<file path="config.mk">
export PLATFORM = asap7
export DESIGN_NAME = cla_addsub_pipe
export DESIGN_NICKNAME = d
export VERILOG_FILES = /design/src/rtl/cla_pkg.sv /design/src/rtl/cla_group4.sv /design/src/rtl/cla_addsub_pipe.sv
export SDC_FILE = /design/constraint.sdc
export NUM_CORES = 1
export LEC_CHECK = 0
export BUFFER_PORTS_ARGS = -buffer_cell BUFx2_ASAP7_75t_R
export CAP_MARGIN = 10
export CORE_MARGIN = 3
export CORE_UTILIZATION = 37
export CORNER = WC
export DETAILED_ROUTE_END_ITERATION = 6
export SLEW_MARGIN = 20
export SYNTH_ARGS = -nofsm -noshare
export SYNTH_HDL_FRONTEND = slang
export SYNTH_SLANG_ARGS = --single-unit
export TNS_END_PERCENT = 10
</file>
<file path="constraint.sdc">
# times in ps, capacitances in fF
create_clock -name clk -period 680 [get_ports clk]
set_clock_uncertainty 20 [all_clocks]
set_input_delay 102 -clock clk [delete_from_list [all_inputs] [get_ports clk]]
set_output_delay 102 -clock clk [all_outputs]
set_load 2 [all_outputs]
</file>
<file path="src/rtl/cla_pkg.sv">
// Shared types and constants for the pipelined carry-lookahead add/subtract unit.
package cla_pkg;

    localparam int GROUP = 4;

    typedef enum logic [1:0] {
        OP_ADD = 2'd0,
        OP_ADC = 2'd1,
        OP_SUB = 2'd2,
        OP_SBC = 2'd3
    } op_e;

    typedef struct packed {
        logic c;
        logic v;
        logic z;
        logic n;
    } flags_t;

endpackage

</file>
<file path="src/rtl/cla_group4.sv">
// Combinational 4-bit carry-lookahead slice: sum, group carry-out, carry into
// the top bit (for overflow detection) and a slice-is-zero indication.
module cla_group4
    import cla_pkg::*;
(
    input  logic [GROUP-1:0] a_i,
    input  logic [GROUP-1:0] b_i,
    input  logic             cin_i,
    output logic [GROUP-1:0] sum_o,
    output logic             cout_o,
    output logic             c3_o,
    output logic             zero_o
);

    logic [GROUP-1:0] g;
    logic [GROUP-1:0] p;
    logic [GROUP:0]   c;

    assign g = a_i & b_i;
    assign p = a_i | b_i;

    assign c[0] = cin_i;
    assign c[1] = g[0] | (p[0] & c[0]);
    assign c[2] = g[1] | (p[1] & g[0]) | (p[1] & p[0] & c[0]);
    assign c[3] = g[2] | (p[2] & g[1]) | (p[2] & p[1] & g[0])
                | (p[2] & p[1] & p[0] & c[0]);
    assign c[4] = g[3] | (p[3] & g[2]) | (p[3] & p[2] & g[1])
                | (p[3] & p[2] & p[1] & g[0]) | (p[3] & p[2] & p[1] & p[0] & c[0]);

    assign sum_o  = a_i ^ b_i ^ c[GROUP-1:0];
    assign cout_o = c[GROUP];
    assign c3_o   = c[GROUP-1];
    assign zero_o = (sum_o == '0);

endmodule

</file>
<file path="src/rtl/cla_addsub_pipe.sv">
// Pipelined add/subtract: one 4-bit lookahead group per stage, valid/ready on
// both sides with bubble collapsing and full-throughput streaming.
module cla_addsub_pipe
    import cla_pkg::*;
#(
    parameter int WIDTH = 16
) (
    input  logic             clk,
    input  logic             rst,
    input  logic             in_valid,
    output logic             in_ready,
    input  logic [1:0]       in_op,
    input  logic [WIDTH-1:0] in_a,
    input  logic [WIDTH-1:0] in_b,
    input  logic             in_cin,
    output logic             out_valid,
    input  logic             out_ready,
    output logic [WIDTH-1:0] out_y,
    output logic             out_c,
    output logic             out_v,
    output logic             out_z,
    output logic             out_n
);

    localparam int NUM_GROUPS = WIDTH / GROUP;

    if (GROUP != 4) begin : g_bad_group
        $error("cla_addsub_pipe: GROUP must be 4");
    end
    if ((WIDTH % GROUP) != 0 || WIDTH < GROUP) begin : g_bad_width
        $error("cla_addsub_pipe: WIDTH must be a multiple of 4 and >= 4");
    end

    logic [WIDTH-1:0]      b_eff;
    logic                  c0;
    logic [NUM_GROUPS-1:0] stage_valid;
    logic [NUM_GROUPS-1:0] adv;

    always_comb begin
        b_eff = in_b;
        c0    = 1'b0;
        case (op_e'(in_op))
            OP_ADD:  begin b_eff = in_b;  c0 = 1'b0;   end
            OP_ADC:  begin b_eff = in_b;  c0 = in_cin; end
            OP_SUB:  begin b_eff = ~in_b; c0 = 1'b1;   end
            OP_SBC:  begin b_eff = ~in_b; c0 = in_cin; end
            default: begin b_eff = in_b;  c0 = 1'b0;   end
        endcase
    end

    // Stage k may load when any stage from k to the output has room, or the
    // consumer takes the output beat this cycle.
    always_comb begin
        logic all_full;
        all_full = 1'b1;
        adv      = '0;
        for (int k = NUM_GROUPS - 1; k >= 0; k--) begin
            all_full = all_full & stage_valid[k];
            adv[k]   = out_ready | ~all_full;
        end
    end

    assign in_ready = adv[0];

    for (genvar k = 0; k < NUM_GROUPS; k++) begin : g_stage
        localparam int LO  = GROUP * k;
        localparam int REM = WIDTH - GROUP * (k + 1);

        logic [WIDTH-LO-1:0]   a_src;
        logic [WIDTH-LO-1:0]   b_src;
        logic                  valid_in;
        logic                  zero_in;
        logic                  grp_cin;
        logic [GROUP-1:0]      grp_sum;
        logic                  grp_cout;
        logic                  grp_c3;
        logic                  grp_zero;
        logic [LO+GROUP-1:0]   y_d;
        logic [LO+GROUP-1:0]   y_q;
        logic                  valid_q;
        logic                  c_q;
        logic                  z_q;
        logic                  load;

        if (k == 0) begin : g_first
            assign a_src    = in_a;
            assign b_src    = b_eff;
            assign valid_in = in_valid;
            assign zero_in  = 1'b1;
            assign grp_cin  = c0;
            assign y_d      = grp_sum;
        end else begin : g_next
            assign a_src    = g_stage[k-1].g_rem.a_rem_q;
            assign b_src    = g_stage[k-1].g_rem.b_rem_q;
            assign valid_in = g_stage[k-1].valid_q;
            assign zero_in  = g_stage[k-1].z_q;
            assign grp_cin  = g_stage[k-1].c_q;
            assign y_d      = {grp_sum, g_stage[k-1].y_q};
        end

        cla_group4 u_group (
            .a_i    (a_src[GROUP-1:0]),
            .b_i    (b_src[GROUP-1:0]),
            .cin_i  (grp_cin),
            .sum_o  (grp_sum),
            .cout_o (grp_cout),
            .c3_o   (grp_c3),
            .zero_o (grp_zero)
        );

        // Data only loads with a real beat, so out_y holds the last result
        // once the stream drains.
        assign load           = adv[k] & valid_in;
        assign stage_valid[k] = valid_q;

        always_ff @(posedge clk or posedge rst) begin
            if (rst) begin
                valid_q <= 1'b0;
                y_q     <= '0;
                c_q     <= 1'b0;
                z_q     <= 1'b0;
            end else begin
                if (adv[k]) valid_q <= valid_in;
                if (load) begin
                    y_q <= y_d;
                    c_q <= grp_cout;
                    z_q <= zero_in & grp_zero;
                end
            end
        end

        if (REM > 0) begin : g_rem
            logic [REM-1:0] a_rem_q;
            logic [REM-1:0] b_rem_q;
            logic           unused_c3;

            assign unused_c3 = grp_c3;

            always_ff @(posedge clk or posedge rst) begin
                if (rst) begin
                    a_rem_q <= '0;
                    b_rem_q <= '0;
                end else if (load) begin
                    a_rem_q <= a_src[WIDTH-LO-1:GROUP];
                    b_rem_q <= b_src[WIDTH-LO-1:GROUP];
                end
            end
        end else begin : g_last
            logic   v_q;
            logic   n_q;
            flags_t flags;

            always_ff @(posedge clk or posedge rst) begin
                if (rst) begin
                    v_q <= 1'b0;
                    n_q <= 1'b0;
                end else if (load) begin
                    v_q <= grp_c3 ^ grp_cout;
                    n_q <= grp_sum[GROUP-1];
                end
            end

            assign flags     = '{c: c_q, v: v_q, z: z_q, n: n_q};
            assign out_valid = valid_q;
            assign out_y     = y_q;
            assign out_c     = flags.c;
            assign out_v     = flags.v;
            assign out_z     = flags.z;
            assign out_n     = flags.n;
        end
    end

endmodule

</file>
<file path="asap7_excerpts/config.mk">
# From asap7/config.mk (excerpt)
# A value set with ?= is a default, which the design's own settings replace.
export DONT_USE_CELLS          = *x1p*_ASAP7* *xp*_ASAP7*
export DONT_USE_CELLS          += SDF* ICG*
export PLACE_DENSITY ?= 0.60
export MIN_ROUTING_LAYER       ?= M2
export MIN_CLK_ROUTING_LAYER   ?= M4
export MAX_ROUTING_LAYER       ?= M7
</file>
<file path="asap7_excerpts/tech.lef">
# From asap7/lef/asap7_tech_1x_201209.lef (excerpt)
LAYER M1
  TYPE ROUTING ;
  DIRECTION VERTICAL ;
  PITCH 0.036 ;
  WIDTH 0.018 ;
END M1
LAYER M2
  TYPE ROUTING ;
  DIRECTION HORIZONTAL ;
  WIDTH 0.018 ;
  PITCH 0.045 0.036 ;
END M2
LAYER M3
  TYPE ROUTING ;
  DIRECTION VERTICAL ;
  PITCH 0.036 ;
  WIDTH 0.018 ;
END M3
LAYER M4
  TYPE ROUTING ;
  DIRECTION HORIZONTAL ;
  PITCH 0.048 ;
  WIDTH 0.024 ;
END M4
LAYER M5
  TYPE ROUTING ;
  DIRECTION VERTICAL ;
  PITCH 0.048 ;
  WIDTH 0.024 ;
END M5
LAYER M6
  TYPE ROUTING ;
  DIRECTION HORIZONTAL ;
  PITCH 0.064 ;
  WIDTH 0.032 ;
END M6
LAYER M7
  TYPE ROUTING ;
  DIRECTION VERTICAL ;
  PITCH 0.064 ;
  WIDTH 0.032 ;
  TYPE ROUTING ;
  DIRECTION VERTICAL ;
END M7
# From asap7/lef/asap7sc7p5t_28_R_1x_220121a.lef (excerpt)
SITE asap7sc7p5t
  CLASS CORE ;
  SIZE 0.054 BY 0.270 ;
END asap7sc7p5t
</file>
<file path="asap7_excerpts/setRC.tcl">
# From asap7/setRC.tcl (excerpt)
# kohm/um and fF/um, for estimates until the routed wires are extracted.
set_layer_rc -layer M2 -resistance 4.62311E-02 -capacitance 1.84542E-01
set_layer_rc -layer M3 -resistance 3.63251E-02 -capacitance 1.53955E-01
set_layer_rc -layer M4 -resistance 2.03083E-02 -capacitance 1.89434E-01
set_layer_rc -layer M5 -resistance 1.93005E-02 -capacitance 1.71593E-01
set_layer_rc -layer M6 -resistance 1.18619E-02 -capacitance 1.76146E-01
set_layer_rc -layer M7 -resistance 1.25311E-02 -capacitance 1.47030E-01
set_wire_rc -signal -resistance 3.23151E-02 -capacitance 1.73323E-01
set_wire_rc -clock -resistance 5.13971E-02 -capacitance 1.44549E-01
</file>
<file path="asap7_excerpts/cells.lib">
/* Excerpt of the cell library that the flow read, with its values unchanged. It holds, for a
   selection of cell families, the type with the most instances after synthesis (run 1). It also
   covers part of the worst setup path after synthesis (run 1). Delay tables are given for some arcs
   of that path. Where several tables fit an arc's edges, the slowest sets its delay; tables that
   set no delay on this path are left out. All files have the units and conditions of the first.
   Other cells, attributes and tables are omitted. */
/* asap7/lib/NLDM/asap7sc7p5t_AO_RVT_SS_nldm_211120.lib.gz */
library (asap7sc7p5t_AO_RVT_SS_nldm_211120) {
  delay_model : table_lookup;
  capacitive_load_unit (1,ff);
  leakage_power_unit : "1pW";
  time_unit : "1ps";
  voltage_unit : "1V";
  nom_temperature : 100;
  nom_voltage : 0.63;
  operating_conditions (PVT_0P63V_100C) {
    process : 1;
    temperature : 100;
    voltage : 0.63;
  }
  cell (AOI21x1_ASAP7_75t_R) {
    area : 0.11664;
    leakage_power () {
      value : 1808.77;
    }
    pin (Y) {
      direction : output;
      function : "(!A1 * !B) + (!A2 * !B)";
    }
    pin (A1) {
      direction : input;
      capacitance : 1.02945;
      rise_capacitance : 1.02081;
      fall_capacitance : 1.02945;
    }
    pin (A2) {
      direction : input;
      capacitance : 0.885352;
      rise_capacitance : 0.885352;
      fall_capacitance : 0.883103;
    }
    pin (B) {
      direction : input;
      capacitance : 1.06635;
      rise_capacitance : 1.06635;
      fall_capacitance : 1.06424;
    }
  }
}
/* asap7/lib/NLDM/asap7sc7p5t_INVBUF_RVT_SS_nldm_220122.lib.gz */
library (asap7sc7p5t_INVBUF_RVT_SS_nldm_211120) {
  cell (INVx1_ASAP7_75t_R) {
    area : 0.04374;
    leakage_power () {
      value : 707.158;
    }
    pin (Y) {
      direction : output;
      function : "!A";
    }
    pin (A) {
      direction : input;
      capacitance : 0.578766;
      rise_capacitance : 0.578766;
      fall_capacitance : 0.578112;
    }
  }
}
/* asap7/lib/NLDM/asap7sc7p5t_OA_RVT_SS_nldm_211120.lib.gz */
library (asap7sc7p5t_OA_RVT_SS_nldm_211120) {
  cell (OA21x2_ASAP7_75t_R) {
    area : 0.10206;
    leakage_power () {
      value : 2495.68;
    }
    pin (Y) {
      direction : output;
      function : "(A1 * B) + (A2 * B)";
    }
    pin (A1) {
      direction : input;
      capacitance : 0.513005;
      rise_capacitance : 0.508331;
      fall_capacitance : 0.513005;
    }
    pin (A2) {
      direction : input;
      capacitance : 0.542924;
      rise_capacitance : 0.542924;
      fall_capacitance : 0.542145;
    }
    pin (B) {
      direction : input;
      capacitance : 0.531608;
      rise_capacitance : 0.531608;
      fall_capacitance : 0.525547;
    }
  }
}
/* asap7/lib/NLDM/asap7sc7p5t_SEQ_RVT_SS_nldm_220123.lib */
library (asap7sc7p5t_SEQ_RVT_SS_nldm_220123) {
  cell (DFFASRHQNx1_ASAP7_75t_R) {
    area : 0.37908;
    leakage_power () {
      value : 4004.39;
    }
    pin (QN) {
      direction : output;
      function : "IQN";
    }
    pin (CLK) {
      direction : input;
      capacitance : 0.433982;
      rise_capacitance : 0.433982;
      fall_capacitance : 0.433396;
    }
    pin (D) {
      direction : input;
      capacitance : 0.527811;
      rise_capacitance : 0.527811;
      fall_capacitance : 0.521693;
    }
    pin (RESETN) {
      direction : input;
      capacitance : 0.704025;
      rise_capacitance : 0.704025;
      fall_capacitance : 0.701066;
    }
    pin (SETN) {
      direction : input;
      capacitance : 1.02641;
      rise_capacitance : 1.02641;
      fall_capacitance : 1.0259;
    }
    ff (IQN,IQNN) {
      clear : "!SETN";
      clocked_on : "CLK";
      next_state : "!D";
      preset : "!RESETN";
    }
  }
}
/* asap7/lib/NLDM/asap7sc7p5t_SIMPLE_RVT_SS_nldm_211120.lib.gz */
library (asap7sc7p5t_SIMPLE_RVT_SS_nldm_211120) {
  lu_table_template (delay_template_7x7_x1) {
    variable_1 : input_net_transition;
    variable_2 : total_output_net_capacitance;
  }
  cell (AND5x1_ASAP7_75t_R) {
    area : 0.11664;
    pin (Y) {
      direction : output;
      function : "(A * B * C * D * E)";
      timing () {
        related_pin : "E";
        timing_sense : positive_unate;
        timing_type : combinational;
        cell_rise (delay_template_7x7_x1) {
          index_1 ("5, 10, 20, 40, 80, 160, 320");
          index_2 ("5.76, 11.52, 23.04, 46.08, 92.16, 184.32, 368.64");
          values ( \
            "91.6368, 129.437, 203.355, 350.643, 645.003, 1233.55, 2410.62", \
            "92.8957, 130.662, 204.585, 351.874, 646.231, 1234.78, 2411.87", \
            "94.8604, 132.645, 206.566, 353.867, 648.223, 1236.77, 2413.87", \
            "98.1136, 135.908, 209.819, 357.122, 651.484, 1240.07, 2417.12", \
            "103.575, 141.381, 215.307, 362.603, 656.965, 1245.71, 2422.61", \
            "111.814, 150.005, 224.008, 371.297, 665.722, 1254.22, 2431.3", \
            "123.798, 162.302, 236.694, 384.2, 678.532, 1267.09, 2444.22" \
          );
        }
      }
    }
    pin (A) {
      direction : input;
      capacitance : 0.481024;
      rise_capacitance : 0.479277;
      fall_capacitance : 0.481024;
    }
    pin (B) {
      direction : input;
      capacitance : 0.433086;
      rise_capacitance : 0.433086;
      fall_capacitance : 0.423627;
    }
    pin (C) {
      direction : input;
      capacitance : 0.431762;
      rise_capacitance : 0.431762;
      fall_capacitance : 0.420615;
    }
    pin (D) {
      direction : input;
      capacitance : 0.431474;
      rise_capacitance : 0.431474;
      fall_capacitance : 0.420947;
    }
    pin (E) {
      direction : input;
      capacitance : 0.469494;
      rise_capacitance : 0.469494;
      fall_capacitance : 0.456673;
    }
  }
  cell (FAx1_ASAP7_75t_R) {
    area : 0.20412;
    pin (CON) {
      direction : output;
      function : "(!A * !B) + (!A * !CI) + (!B * !CI)";
      timing () {
        related_pin : "B";
        timing_sense : negative_unate;
        timing_type : combinational;
        when : "(!A * CI)";
        cell_rise (delay_template_7x7_x1) {
          index_1 ("5, 10, 20, 40, 80, 160, 320");
          index_2 ("0.72, 1.44, 2.88, 5.76, 11.52, 23.04, 46.08");
          values ( \
            "31.4981, 40.9516, 59.4322, 96.078, 169.004, 314.83, 606.001", \
            "32.6253, 42.1087, 60.6915, 97.3902, 170.419, 316.141, 607.473", \
            "35.271, 44.8425, 63.7825, 100.404, 173.559, 319.323, 610.668", \
            "41.2688, 50.8346, 69.5097, 106.348, 179.568, 325.024, 616.641", \
            "52.4796, 63.4268, 82.0602, 118.709, 191.967, 337.768, 628.884", \
            "67.3411, 81.8956, 105.732, 145.106, 217.882, 363.115, 653.511", \
            "86.9037, 106.052, 137.015, 189.106, 270.987, 415.418, 705.196" \
          );
        }
      }
    }
    pin (SN) {
      direction : output;
      function : "(A * B * !CI) + (A * !B * CI) + (!A * B * CI) + (!A * !B * !CI)";
    }
    pin (A) {
      direction : input;
      capacitance : 1.68142;
      rise_capacitance : 1.68142;
      fall_capacitance : 1.67812;
    }
    pin (B) {
      direction : input;
      capacitance : 1.83977;
      rise_capacitance : 1.83875;
      fall_capacitance : 1.83977;
    }
    pin (CI) {
      direction : input;
      capacitance : 1.3961;
      rise_capacitance : 1.3915;
      fall_capacitance : 1.3961;
    }
  }
  cell (NAND2x1_ASAP7_75t_R) {
    area : 0.08748;
    leakage_power () {
      value : 1019.9;
    }
    pin (Y) {
      direction : output;
      function : "(!A) + (!B)";
    }
    pin (A) {
      direction : input;
      capacitance : 0.924899;
      rise_capacitance : 0.924899;
      fall_capacitance : 0.89242;
    }
    pin (B) {
      direction : input;
      capacitance : 0.924444;
      rise_capacitance : 0.924352;
      fall_capacitance : 0.924444;
    }
  }
  cell (XOR2x2_ASAP7_75t_R) {
    area : 0.16038;
    pin (Y) {
      direction : output;
      function : "(A * !B) + (!A * B)";
      timing () {
        related_pin : "A";
        timing_sense : negative_unate;
        timing_type : combinational;
        when : "B";
        cell_fall (delay_template_7x7_x1) {
          index_1 ("5, 10, 20, 40, 80, 160, 320");
          index_2 ("1.44, 2.88, 5.76, 11.52, 23.04, 46.08, 92.16");
          values ( \
            "38.7951, 43.399, 51.1215, 65.4674, 93.5246, 149.313, 260.811", \
            "40.4093, 44.889, 52.5975, 66.9398, 94.9913, 150.843, 262.336", \
            "43.435, 47.949, 55.7055, 70.0696, 98.0914, 153.939, 265.452", \
            "48.8812, 53.4077, 61.191, 75.5377, 103.569, 159.415, 270.929", \
            "56.2571, 60.7803, 68.5184, 82.8965, 110.904, 166.744, 278.239", \
            "66.4639, 71.0301, 78.7995, 93.1583, 121.203, 176.993, 288.514", \
            "80.2019, 84.8317, 92.7262, 107.144, 135.201, 191.003, 302.483" \
          );
        }
      }
    }
    pin (A) {
      direction : input;
      capacitance : 0.847255;
      rise_capacitance : 0.783507;
      fall_capacitance : 0.847255;
    }
    pin (B) {
      direction : input;
      capacitance : 0.901156;
      rise_capacitance : 0.901156;
      fall_capacitance : 0.893152;
    }
  }
}
</file>
* Use of the excerpt's cells after synthesis (run 1) *
cells by type
  library cell                   count  area of all instances (um^2)
  DFFASRHQNx1                    101    38.287
  NAND2x1                        50     4.374
  OA21x2                         49     5.001
  AOI21x1                        39     4.549
  INVx1                          31     1.356
  XOR2x2                         18     2.887
  FAx1                           8      1.633
  AND5x1                         1      0.117
  types not in the excerpt (24)  134    14.318
  total                          431    72.521

* Slew, load and delay along the worst setup path after synthesis (run 1) *
Ideal clock, no wire load.

start of the path
  kind = input -> register
  arrival at the input port = 102.0 ps

arcs
  library cell  pins    edges       slew at the input (ps)  output load (fF)  cell delay (ps)  output arrival (ps)
  BUFx2         A->Y    rise->rise  0.0                     7.91              44.5             146.5
  BUFx2         A->Y    rise->rise  61.3                    7.57              63.1             209.6
  XOR2x2        A->Y    rise->fall  59.6                    1.84              53.7             263.3
  FAx1          B->CON  fall->rise  21.2                    0.86              37.5             300.8
  XNOR2x2       B->Y    rise->fall  58.3                    0.77              62.3             363.1
  XNOR2x2       B->Y    fall->rise  15.6                    1.34              45.1             408.3
  AND5x1        E->Y    rise->rise  19.1                    0.43              59.7             468.0
  AO32x1        A3->Y   rise->rise  22.2                    0.51              35.4             503.4
  BUFx2         A->Y    rise->rise  21.5                    0.53              27.1             530.5

at the end point
  data arrival time = 530.5 ps
  required time = 626.7 ps
  setup slack = 96.3 ps

==> flow_metrics.env, run 1 <==
export IMPL_pin_count=61
export IMPL_cts_sinks=101
export IMPL_m3_length_um=487
export IMPL_vias=4081
export IMPL_nFillCells=952
export IMPL_start_util=0.386
export IMPL_grt_ovfl_total=0
export IMPL_total_power_uw=459
export IMPL_drtIter0Drc=103
export IMPL_ys_types=32
export IMPL_r2r_slack_ps=143
export IMPL_status="completed"
export IMPL_cts_buffers=9
export IMPL_worstHoldPathType="in2reg"
export IMPL_dieArea_um2=400
export IMPL_synthAdderAreaFrac=0.0388
export IMPL_gp_congestion=0.524
export IMPL_routedWlPerCell_um=1.77
export IMPL_synthXorXnorAreaFrac=0.0708
export IMPL_critical_path_class="reg2out"
export IMPL_ir_worst_vdd_uv=1420
export IMPL_arrival_ps=455
export IMPL_slew_headroom=0.393
export IMPL_grt_usage=0.0383
export IMPL_wl_m2_um=553
export IMPL_synth_comb_area_leader="compound AO/OA/AOI/OAI gates"
export IMPL_syn_area_um2=72.5
export IMPL_h_tree_depth=3
export IMPL_syn_inst=431
export IMPL_cellPowerDensity_nw_per_um2=5420
export IMPL_wirelength_um=1230
export IMPL_viasPerCell=5.90
export IMPL_grt_max_degree=70
export IMPL_synth_seq_cells=101
export IMPL_cts_tree="built"
export IMPL_syn_avg_cell_area_um2=0.168
export IMPL_fp_dieH_um=20
export IMPL_core_area_um2=188
export IMPL_maxSlewViolCount=0
export IMPL_synth_main_ff_cell="DFFASRHQNx1"
export IMPL_first_pass_iters=4
export IMPL_place_hpwl_um=949
export IMPL_drc_errors=0
export IMPL_finalNetCount=634
export IMPL_clk_pin_slew_ps=43
export IMPL_maxCapViolCount=0
export IMPL_postLayoutCellArea_um2=84.7
export IMPL_end_kind="output pin"
export IMPL_async_flop_share=1.00
export IMPL_yosysTopAreaCell="DFFASRHQNx1"
export IMPL_row_count=50
export IMPL_fin_tns_setup_ps=0
export IMPL_cts_repair_resized=0
export IMPL_seq_area_um2=38.3
export IMPL_clock_path_buffers=2
export IMPL_cts_root_buffer="BUFx4"
export IMPL_finalCriticalPeriod_ps=577
export IMPL_ys_seq_area_frac=0.528
export IMPL_yosysTopAreaCellShare=0.528
export IMPL_fin_crit_sh=0.849
export IMPL_cp_required_ps=558
export IMPL_chipWidth_um=20
export IMPL_start_kind="flop"
export IMPL_synth_compound_area_frac=0.165
export IMPL_ant_nets=0
export IMPL_grt_first_pass_wirelength_um=2020
export IMPL_synthSimpleGateAreaFrac=0.143
export IMPL_insertion_delay_ps=96
export IMPL_clock_fmax_mhz=1730
export IMPL_m4_length_um=149
export IMPL_drive_gt1_frac=0.348
export IMPL_finalSetupViolCount=0
export IMPL_p_leak_uw=0.707
export IMPL_hold_viol_final=0
export IMPL_multi_input_area_um2=30.2
export IMPL_io_buffers=60
export IMPL_holdWs_ps=11.9
export IMPL_antenna_cells=0
export IMPL_area_growth_syn_to_layout_pct=16.8
export IMPL_placedInstanceArea_um2=82.2
export IMPL_ys_warn_count=1
export IMPL_grt_pass1_vias=3829
export IMPL_critPathMaxFanout=9
export IMPL_rsz0062_at_grt="false"
export IMPL_synth_common_cells="101 x DFFASRHQNx1, 50 x NAND2x1, 49 x OA21x2"
export IMPL_tightest_slew_ps=194
export IMPL_synth_area_leaders="DFFASRHQNx1 53%, OA21x2 6.9%, AOI21x1 6.3%, NAND2x1 6.0%, XOR2x2 4.0%"
export IMPL_synth_most_common_cell="DFFASRHQNx1"
-- metrics by stage --
| stage | worst slack, ps | std cells | util |
|---|---|---|---|
| 6_report | 103 | 692 | 0.450 |
| 5_1_grt | 84.4 | 692 | 0.450 |
| 4_1_cts | 96.3 | 689 | 0.447 |
| 3_5_place_dp | 80.3 | 673 | 0.437 |
| 3_3_place_gp | 106 | 673 | 0.437 |
| 2_1_floorplan | 84.3 | 531 | - |
-- report_power, final --
part	total [µW]	internal [µW]	switching [µW]
clock network	78.8	35.5	43.3
logic	160	86.9	73.2
registers	220	188	31.4
total	459	310	148
-- registers in the layout (all words and copies together) (netlist names) --
| name | count |
|---|---|
| out_z | 1 |
| g_stage.g_rem.b_rem_q | 24 |
| out_n | 1 |
| out_y | 15 |
| g_stage.c_q | 3 |
| out_valid | 1 |
| g_stage.z_q | 3 |
| g_stage.g_rem.a_rem_q | 24 |
| out_v | 1 |
| g_stage.valid_q | 3 |
| g_stage.y_q | 24 |
| out_c | 1 |
-- cell type report --
type,instances,share of cell area
clock inverter,2,0.00189
sequential,101,0.452
inverter,31,0.0165
timing repair buffer,70,0.0668
multi-input combinational,273,0.357
tap,100,0.0344
clock buffer,14,0.0194
tie,101,0.0521
-- kinds of logic (layout without fill, tap and decap cells) --
logic type | Yosys count | in the layout
XOR/XNOR | 32 | 32
flip-flops | 101 | 101
buffers and inverters | 56 | 117
AO/OA/AOI/OAI | 110 | 110
AND/OR/NAND/NOR | 114 | 114
adder cells (fa/ha/maj) | 17 | 17
other | 1 | 101
-- critical path, cell delays in order, from the launching register on --
cell         delay [ps]
DFFASRHQNx1         114
OR2x6                56
OR3x2                74
OR2x2                65
BUFx2                46
-- per-layer routing --
metal  global-route usage  vias to the layer above  part of all wire
M7                      0                        -                 0
M6                      0                        0                 0
M5                 0.0134                        0             0.030
M4                 0.0252                       31              0.12
M3                 0.0597                      148              0.40
M2                 0.0923                     2295              0.45
M1                      -                     1607                 -
-- final timing paths --
check | startpoint | endpoint | cells after the start
min reg2reg | g_stage[1].y_q[3]$_DFFE_PP0P_ | g_stage[1].y_q[3]$_DFFE_PP0P_ | 1
max in group asynchronous | rst | g_stage[1].g_rem.a_rem_q[1]$_DFFE_PP0P_ | 5
min | in_a[12] | g_stage[0].g_rem.a_rem_q[8]$_DFFE_PP0P_ | 2
min in group asynchronous | rst | g_stage[2].y_q[2]$_DFFE_PP0P_ | 3
max | out_valid$_DFFE_PP0P_ | in_ready | 4
max reg2reg | out_valid$_DFFE_PP0P_ | g_stage[0].g_rem.b_rem_q[9]$_DFFE_PP0P_ | 6
-- timing repair --
action                                 4_1_cts  5_1_grt
hold buffers                                 0        1
setup endpoints to repair                    0        0
endpoints found under the hold margin        0        9
setup buffers                                0        0
-- cell usage in the layout (no fill, tap or decap), drive strengths merged, types with 2 or more instances in the layout --
cell	Yosys	layout
MAJ	9	9
OR5	3	3
OR2	3	3
OR3	5	5
OAI22	3	3
DFFASRHQN	101	101
NOR2	4	4
INV	31	33
XNOR2	14	14
AND3	23	23
AO21	13	13
AND2	22	22
NAND2	51	51
XOR2	18	18
BUF	25	84
OAI21	2	2
AOI21	39	39
TIEHI	1	101
OA21	49	49
FA	8	8
Power figures use the tool's default switching activity.
==> run 2, diff against run 1 <==
clock period = 600 ps   (was 680 ps; I/O delays follow)
==> run 2 against run 1 <==
Against the previous run:
- clock-buffer cell count down 2
- critical path depth unchanged
- clock power up 4.1%
- die area unchanged
- power up 12%
- critical endpoint unchanged
==> flow_metrics.env, run 2 (synthesized netlist as in run 1, its figures left out) <==
export IMPL_drive_gt1_frac=0.364
export IMPL_cts_buffers=9
export IMPL_io_buffers=60
export IMPL_finalCriticalPeriod_ps=550
export IMPL_largestRegisters="g_stage.g_rem.a_rem_q (24), g_stage.g_rem.b_rem_q (24), g_stage.y_q (24)"
export IMPL_insertion_delay_ps=97
export IMPL_dieArea_um2=400
export IMPL_worst_path_stages=4
export IMPL_wirelength_um=1210
export IMPL_cts_root_buffer="BUFx4"
export IMPL_finalSetupViolCount=0
export IMPL_pin_count=61
export IMPL_fp_dieH_um=20
export IMPL_status="completed"
export IMPL_layout_common_cells="101 x DFFASRHQNx1, 101 x TIEHIx1, 83 x BUFx2, 50 x NAND2x1, 49 x OA21x2"
export IMPL_clk_pin_slew_ps=40
export IMPL_min_path_cells=3
export IMPL_grt_max_degree=68
export IMPL_core_area_um2=188
export IMPL_viasPerCell=5.93
export IMPL_fin_tns_setup_ps=0
export IMPL_end_kind="output pin"
export IMPL_critical_path_class="reg2out"
export IMPL_routedWlPerCell_um=1.72
export IMPL_antenna_cells=0
export IMPL_slew_headroom=0.399
export IMPL_crit_chain="OR2x6, OR3x2, OR2x2, BUFx2"
export IMPL_start_kind="flop"
export IMPL_cp_required_ps=490
export IMPL_fin_crit_sh=0.917
export IMPL_ir_worst_vdd_uv=1730
export IMPL_hold_viol_final=0
export IMPL_hold_buffers=12
export IMPL_vias=4191
export IMPL_place_hpwl_um=957
export IMPL_h_tree_depth=3
export IMPL_holdWs_ps=12.2
export IMPL_grt_ovfl_total=0
export IMPL_slowest_delay_ps=116
export IMPL_grt_usage=0.0378
export IMPL_cts_repair_resized=0
export IMPL_rsz0062_at_grt="false"
export IMPL_path_buf_inv=1
export IMPL_drc_errors=0
export IMPL_critPathSlowestCell="DFFASRHQNx1"
export IMPL_r2r_slack_ps=77
export IMPL_p_leak_uw=0.720
export IMPL_clock_path_buffers=2
export IMPL_start_util=0.386
export IMPL_reg2reg_from="g_stage[2].g_rem.b_rem_q[0]$_DFFE_PP0P_"
export IMPL_clock_fmax_mhz=1820
export IMPL_worstHoldPathType="in2reg"
export IMPL_chipWidth_um=20
export IMPL_crit_end="in_ready"
export IMPL_cts_sinks=101
export IMPL_r2r_cells=6
export IMPL_r2r_end="out_z$_DFFE_PP0P_"
export IMPL_grt_first_pass_wirelength_um=1990
export IMPL_cts_tree="built"
export IMPL_gp_congestion=0.524
export IMPL_finalNetCount=650
export IMPL_row_count=50
export IMPL_maxSlewViolCount=0
export IMPL_first_pass_iters=4
export IMPL_crit_family="simple AND/OR/NAND/NOR gates"
export IMPL_drtIter0Drc=86
export IMPL_cts_setup_buffers=0
export IMPL_area_growth_syn_to_layout_pct=18.2
export IMPL_critPathMaxFanout=9
export IMPL_tightest_slew_ps=192
export IMPL_setup_worst_path_start="out_valid$_DFFE_PP0P_"
export IMPL_post_route_util=0.456
export IMPL_ant_nets=0
export IMPL_arrival_ps=440
export IMPL_cellPowerDensity_nw_per_um2=6010
export IMPL_grt_pass1_vias=3894
export IMPL_maxCapViolCount=0
==> run 2: changes by cell type in the layout (fill, tap and decap cells not counted) <==
cell,before,now
INVx3,1,2
BUFx2,68,83
BUFx6f,0,1
BUFx3,1,0
BUFx10,2,1
==> run 2: layout make-up <==
cell class	count	area (µm²)
clock inverter	3	0.233
inverter	31	1.40
sequential	101	38.3
clock buffer	12	1.37
multi-input combinational	273	30.2
timing repair buffer	86	6.88
fill	985	102
tie	101	4.42
tap	100	2.92
==> run 2: tightest hold or removal path: stages <==
cell,delay (ps)
BUFx2,23
OR2x6,32
NAND2x1,11
==> run 2: worst min-delay path by stage <==
| stage | to | startpoint | slack [ps] |
|---|---|---|---|
| detailed placement | g_stage[0].y_q[0]$_DFFE_PP0P_ | g_stage[0].y_q[0]$_DFFE_PP0P_ | 64 |
| floorplan | g_stage[1].z_q$_DFFE_PP0P_ | g_stage[1].z_q$_DFFE_PP0P_ | 58 |
| global route | out_valid$_DFFE_PP0P_ | out_ready | 6 |
| CTS | out_valid$_DFFE_PP0P_ | out_ready | 6 |
| finish | out_valid$_DFFE_PP0P_ | out_ready | 12 |
| global placement | g_stage[0].y_q[0]$_DFFE_PP0P_ | g_stage[0].y_q[0]$_DFFE_PP0P_ | 64 |
==> run 2: metal layers <==
layer | up-vias | GRT usage | routed length (µm)
M2 | 2347 | 0.0911 | 530
M1 | 1638 | - | -
M4 | 28 | 0.0249 | 153
M7 | - | 0 | 0
M6 | 0 | 0 | 0
M5 | 0 | 0.0128 | 36
M3 | 178 | 0.0593 | 491
==> run 2: per-stage QoR <==
step                instance area, µm²  instances  total power (µW)  setup slack [ps]
global placement                  82.5        676               437              43.9
CTS                               85.0        703               520              41.9
global route                      85.7        707               538              30.7
finish                            85.7        707               515              49.7
detailed placement                82.5        676               440              20.7
floorplan                         76.9        531               407              16.3
==> run 2: power breakdown <==
part | leakage [µW] | internal (µW) | switching, µW
sequential | 0.268 | 213 | 35.9
clock | 0.0269 | 34.1 | 47.9
combinational | 0.424 | 99.7 | 83.6
==> run 3, diff against run 2 <==
--- a/config.mk
+++ b/config.mk
@@ -16,2 +16,4 @@
 export SYNTH_HDL_FRONTEND = slang
+export SYNTH_HIERARCHICAL = 1
+export SYNTH_MINIMUM_KEEP_SIZE = 0
 export SYNTH_SLANG_ARGS = --single-unit
--- a/constraint.sdc
+++ b/constraint.sdc
@@ -5,2 +5,2 @@
 set_output_delay 90 -clock clk [all_outputs]
-set_load 2 [all_outputs]
+set_load 5 [all_outputs]
==> run 3 against run 2 <==
Against the previous run:
- critical path depth up 6
- clock power up 10%
- hold slack better by 3.4 ps
- register-to-register slack worse by 60 ps
- sequential power down 3%
- cell area up 9.9%
- fmax down 5.5%
- area after synthesis up 12%
==> flow_metrics.env, run 3 <==
export IMPL_place_hpwl_um=1110
export IMPL_routedWlPerCell_um=1.73
export IMPL_clock_path_buffers=2
export IMPL_drc_errors=0
export IMPL_cts_root_buffer="BUFx4"
export IMPL_finalNetCount=764
export IMPL_tightest_slew_ps=218
export IMPL_finalSetupViolCount=0
export IMPL_vias=5018
export IMPL_slew_headroom=0.320
export IMPL_ir_worst_vdd_uv=1930
export IMPL_finalCriticalPeriod_ps=582
export IMPL_largestRegisters="g_stage.g_rem.a_rem_q (24), g_stage.g_rem.b_rem_q (24), g_stage.y_q (24)"
export IMPL_antenna_cells=0
export IMPL_h_tree_depth=3
export IMPL_row_count=53
export IMPL_fp_dieH_um=20.8
export IMPL_holdWs_ps=15.7
export IMPL_maxSlewViolCount=0
export IMPL_maxCapViolCount=0
export IMPL_dieArea_um2=432
export IMPL_status="completed"
export IMPL_grt_first_pass_wirelength_um=2370
export IMPL_clock_fmax_mhz=1720
export IMPL_worstHoldPathType="in2async"
export IMPL_io_buffers=60
export IMPL_gp_congestion=0.517
export IMPL_rsz0062_at_grt="true"
export IMPL_insertion_delay_ps=99
export IMPL_pin_count=61
export IMPL_grt_ovfl_total=0
export IMPL_cts_buffers=9
export IMPL_arrival_ps=628
export IMPL_end_kind="flop"
export IMPL_grt_pass1_vias=4712
export IMPL_hold_viol_final=0
export IMPL_critPathMaxFanout=5
export IMPL_start_util=0.384
export IMPL_cp_required_ps=646
export IMPL_chipWidth_um=20.8
export IMPL_total_power_uw=590
export IMPL_syn_avg_cell_area_um2=0.148
export IMPL_syn_area_um2=81.0
export IMPL_ys_warn_count=36
export IMPL_drive_gt1_frac=0.320
export IMPL_clk_pin_slew_ps=41
export IMPL_drtIter0Drc=173
export IMPL_first_pass_iters=3
export IMPL_final_common_cell="INVx1"
export IMPL_cellPowerDensity_nw_per_um2=6250
export IMPL_ant_nets=0
export IMPL_start_kind="flop"
export IMPL_cts_sinks=101
export IMPL_cts_tree="built"
export IMPL_viasPerCell=6.06
export IMPL_wirelength_um=1430
export IMPL_syn_inst=546
export IMPL_critical_path_class="reg2reg"
export IMPL_p_leak_uw=0.813
export IMPL_grt_usage=0.0412
export IMPL_area_growth_syn_to_layout_pct=16.4
export IMPL_layout_common_cells="106 x INVx1, 101 x DFFASRHQNx1, 101 x TIEHIx1, 91 x BUFx2, 70 x OA21x2"
export IMPL_fin_crit_sh=0.971
export IMPL_grt_max_degree=61
export IMPL_core_area_um2=211
-- run 3: power breakdown --
part / switching (µW) / internal [µW] / total (µW)
logic: 138 / 119 / 258
registers: 26.2 / 215 / 241
clock network: 48.9 / 41.3 / 90.3
total: 213 / 375 / 590
-- run 3: routing by layer --
layer | up-vias | GRT usage | wire [µm]
M1 | 1968 | - | -
M2 | 2817 | 0.0991 | 622
M3 | 215 | 0.0687 | 602
M4 | 18 | 0.0232 | 171
M5 | 0 | 0.0125 | 34
M6 | 0 | 0 | 0
M7 | - | 0 | 0
-- run 3: stage by stage --
| step | cells | TNS, ps | cell area, µm² | setup slack, ps | util |
|---|---|---|---|---|---|
| finish | 828 | 0 | 94.3 | 17.6 | 0.447 |
| global route | 828 | -1.47 | 94.3 | -1.47 | 0.447 |
| CTS | 825 | 0 | 94.0 | 4.21 | 0.445 |
| detailed placement | 796 | 0 | 91.1 | 10.4 | 0.432 |
| global placement | 796 | 0 | 91.1 | 28.6 | 0.432 |
| floorplan | 646 | 0 | 85.4 | 2.93 | - |
-- run 3: worst max-delay path, stage by stage (launching register included) --
cell         delay (ps)
DFFASRHQNx1          99
INVx1                49
NOR2x1               38
AO21x1               41
MAJx2                45
FAx1                 91
NOR2x1               24
AND4x2               54
INVx1                13
OR4x1                62
OAI21x1              14
-- run 3: layout make-up --
class	instances	area [µm²]
Fill cell	1079	117
Clock buffer	14	1.69
Tap cell	106	3.09
Multi-Input combinational cell	303	34.9
Inverter	108	4.78
Timing Repair Buffer	93	6.94
Clock inverter	2	0.175
Tie cell	101	4.42
Sequential cell	101	38.3
-- run 3: path summary, 6_finish.rpt --
check	from	endpoint	slack [ps]	cells past startpoint
max	g_stage[2].g_rem.a_rem_q[1]$_DFFE_PP0P_	out_z$_DFFE_PP0P_	18	10
min	rst	out_n$_DFFE_PP0P_	16	2
max reg2reg	g_stage[2].g_rem.a_rem_q[1]$_DFFE_PP0P_	out_z$_DFFE_PP0P_	18	10
min reg2reg	g_stage[2].y_q[2]$_DFFE_PP0P_	out_y[2]$_DFFE_PP0P_	59	1
max in group asynchronous	rst	g_stage[2].y_q[4]$_DFFE_PP0P_	382	3
min in group clk	out_ready	out_valid$_DFFE_PP0P_	16	3
-- run 3: timing repair --
| item | in CTS | in global routing |
|---|---|---|
| hold buffers | 13 | 0 |
| endpoints found under the setup margin | 0 | 2 |
| hold endpoints to repair | 13 | 0 |
| gates resized for setup | 0 | 1 |
| setup buffers | 0 | 1 |
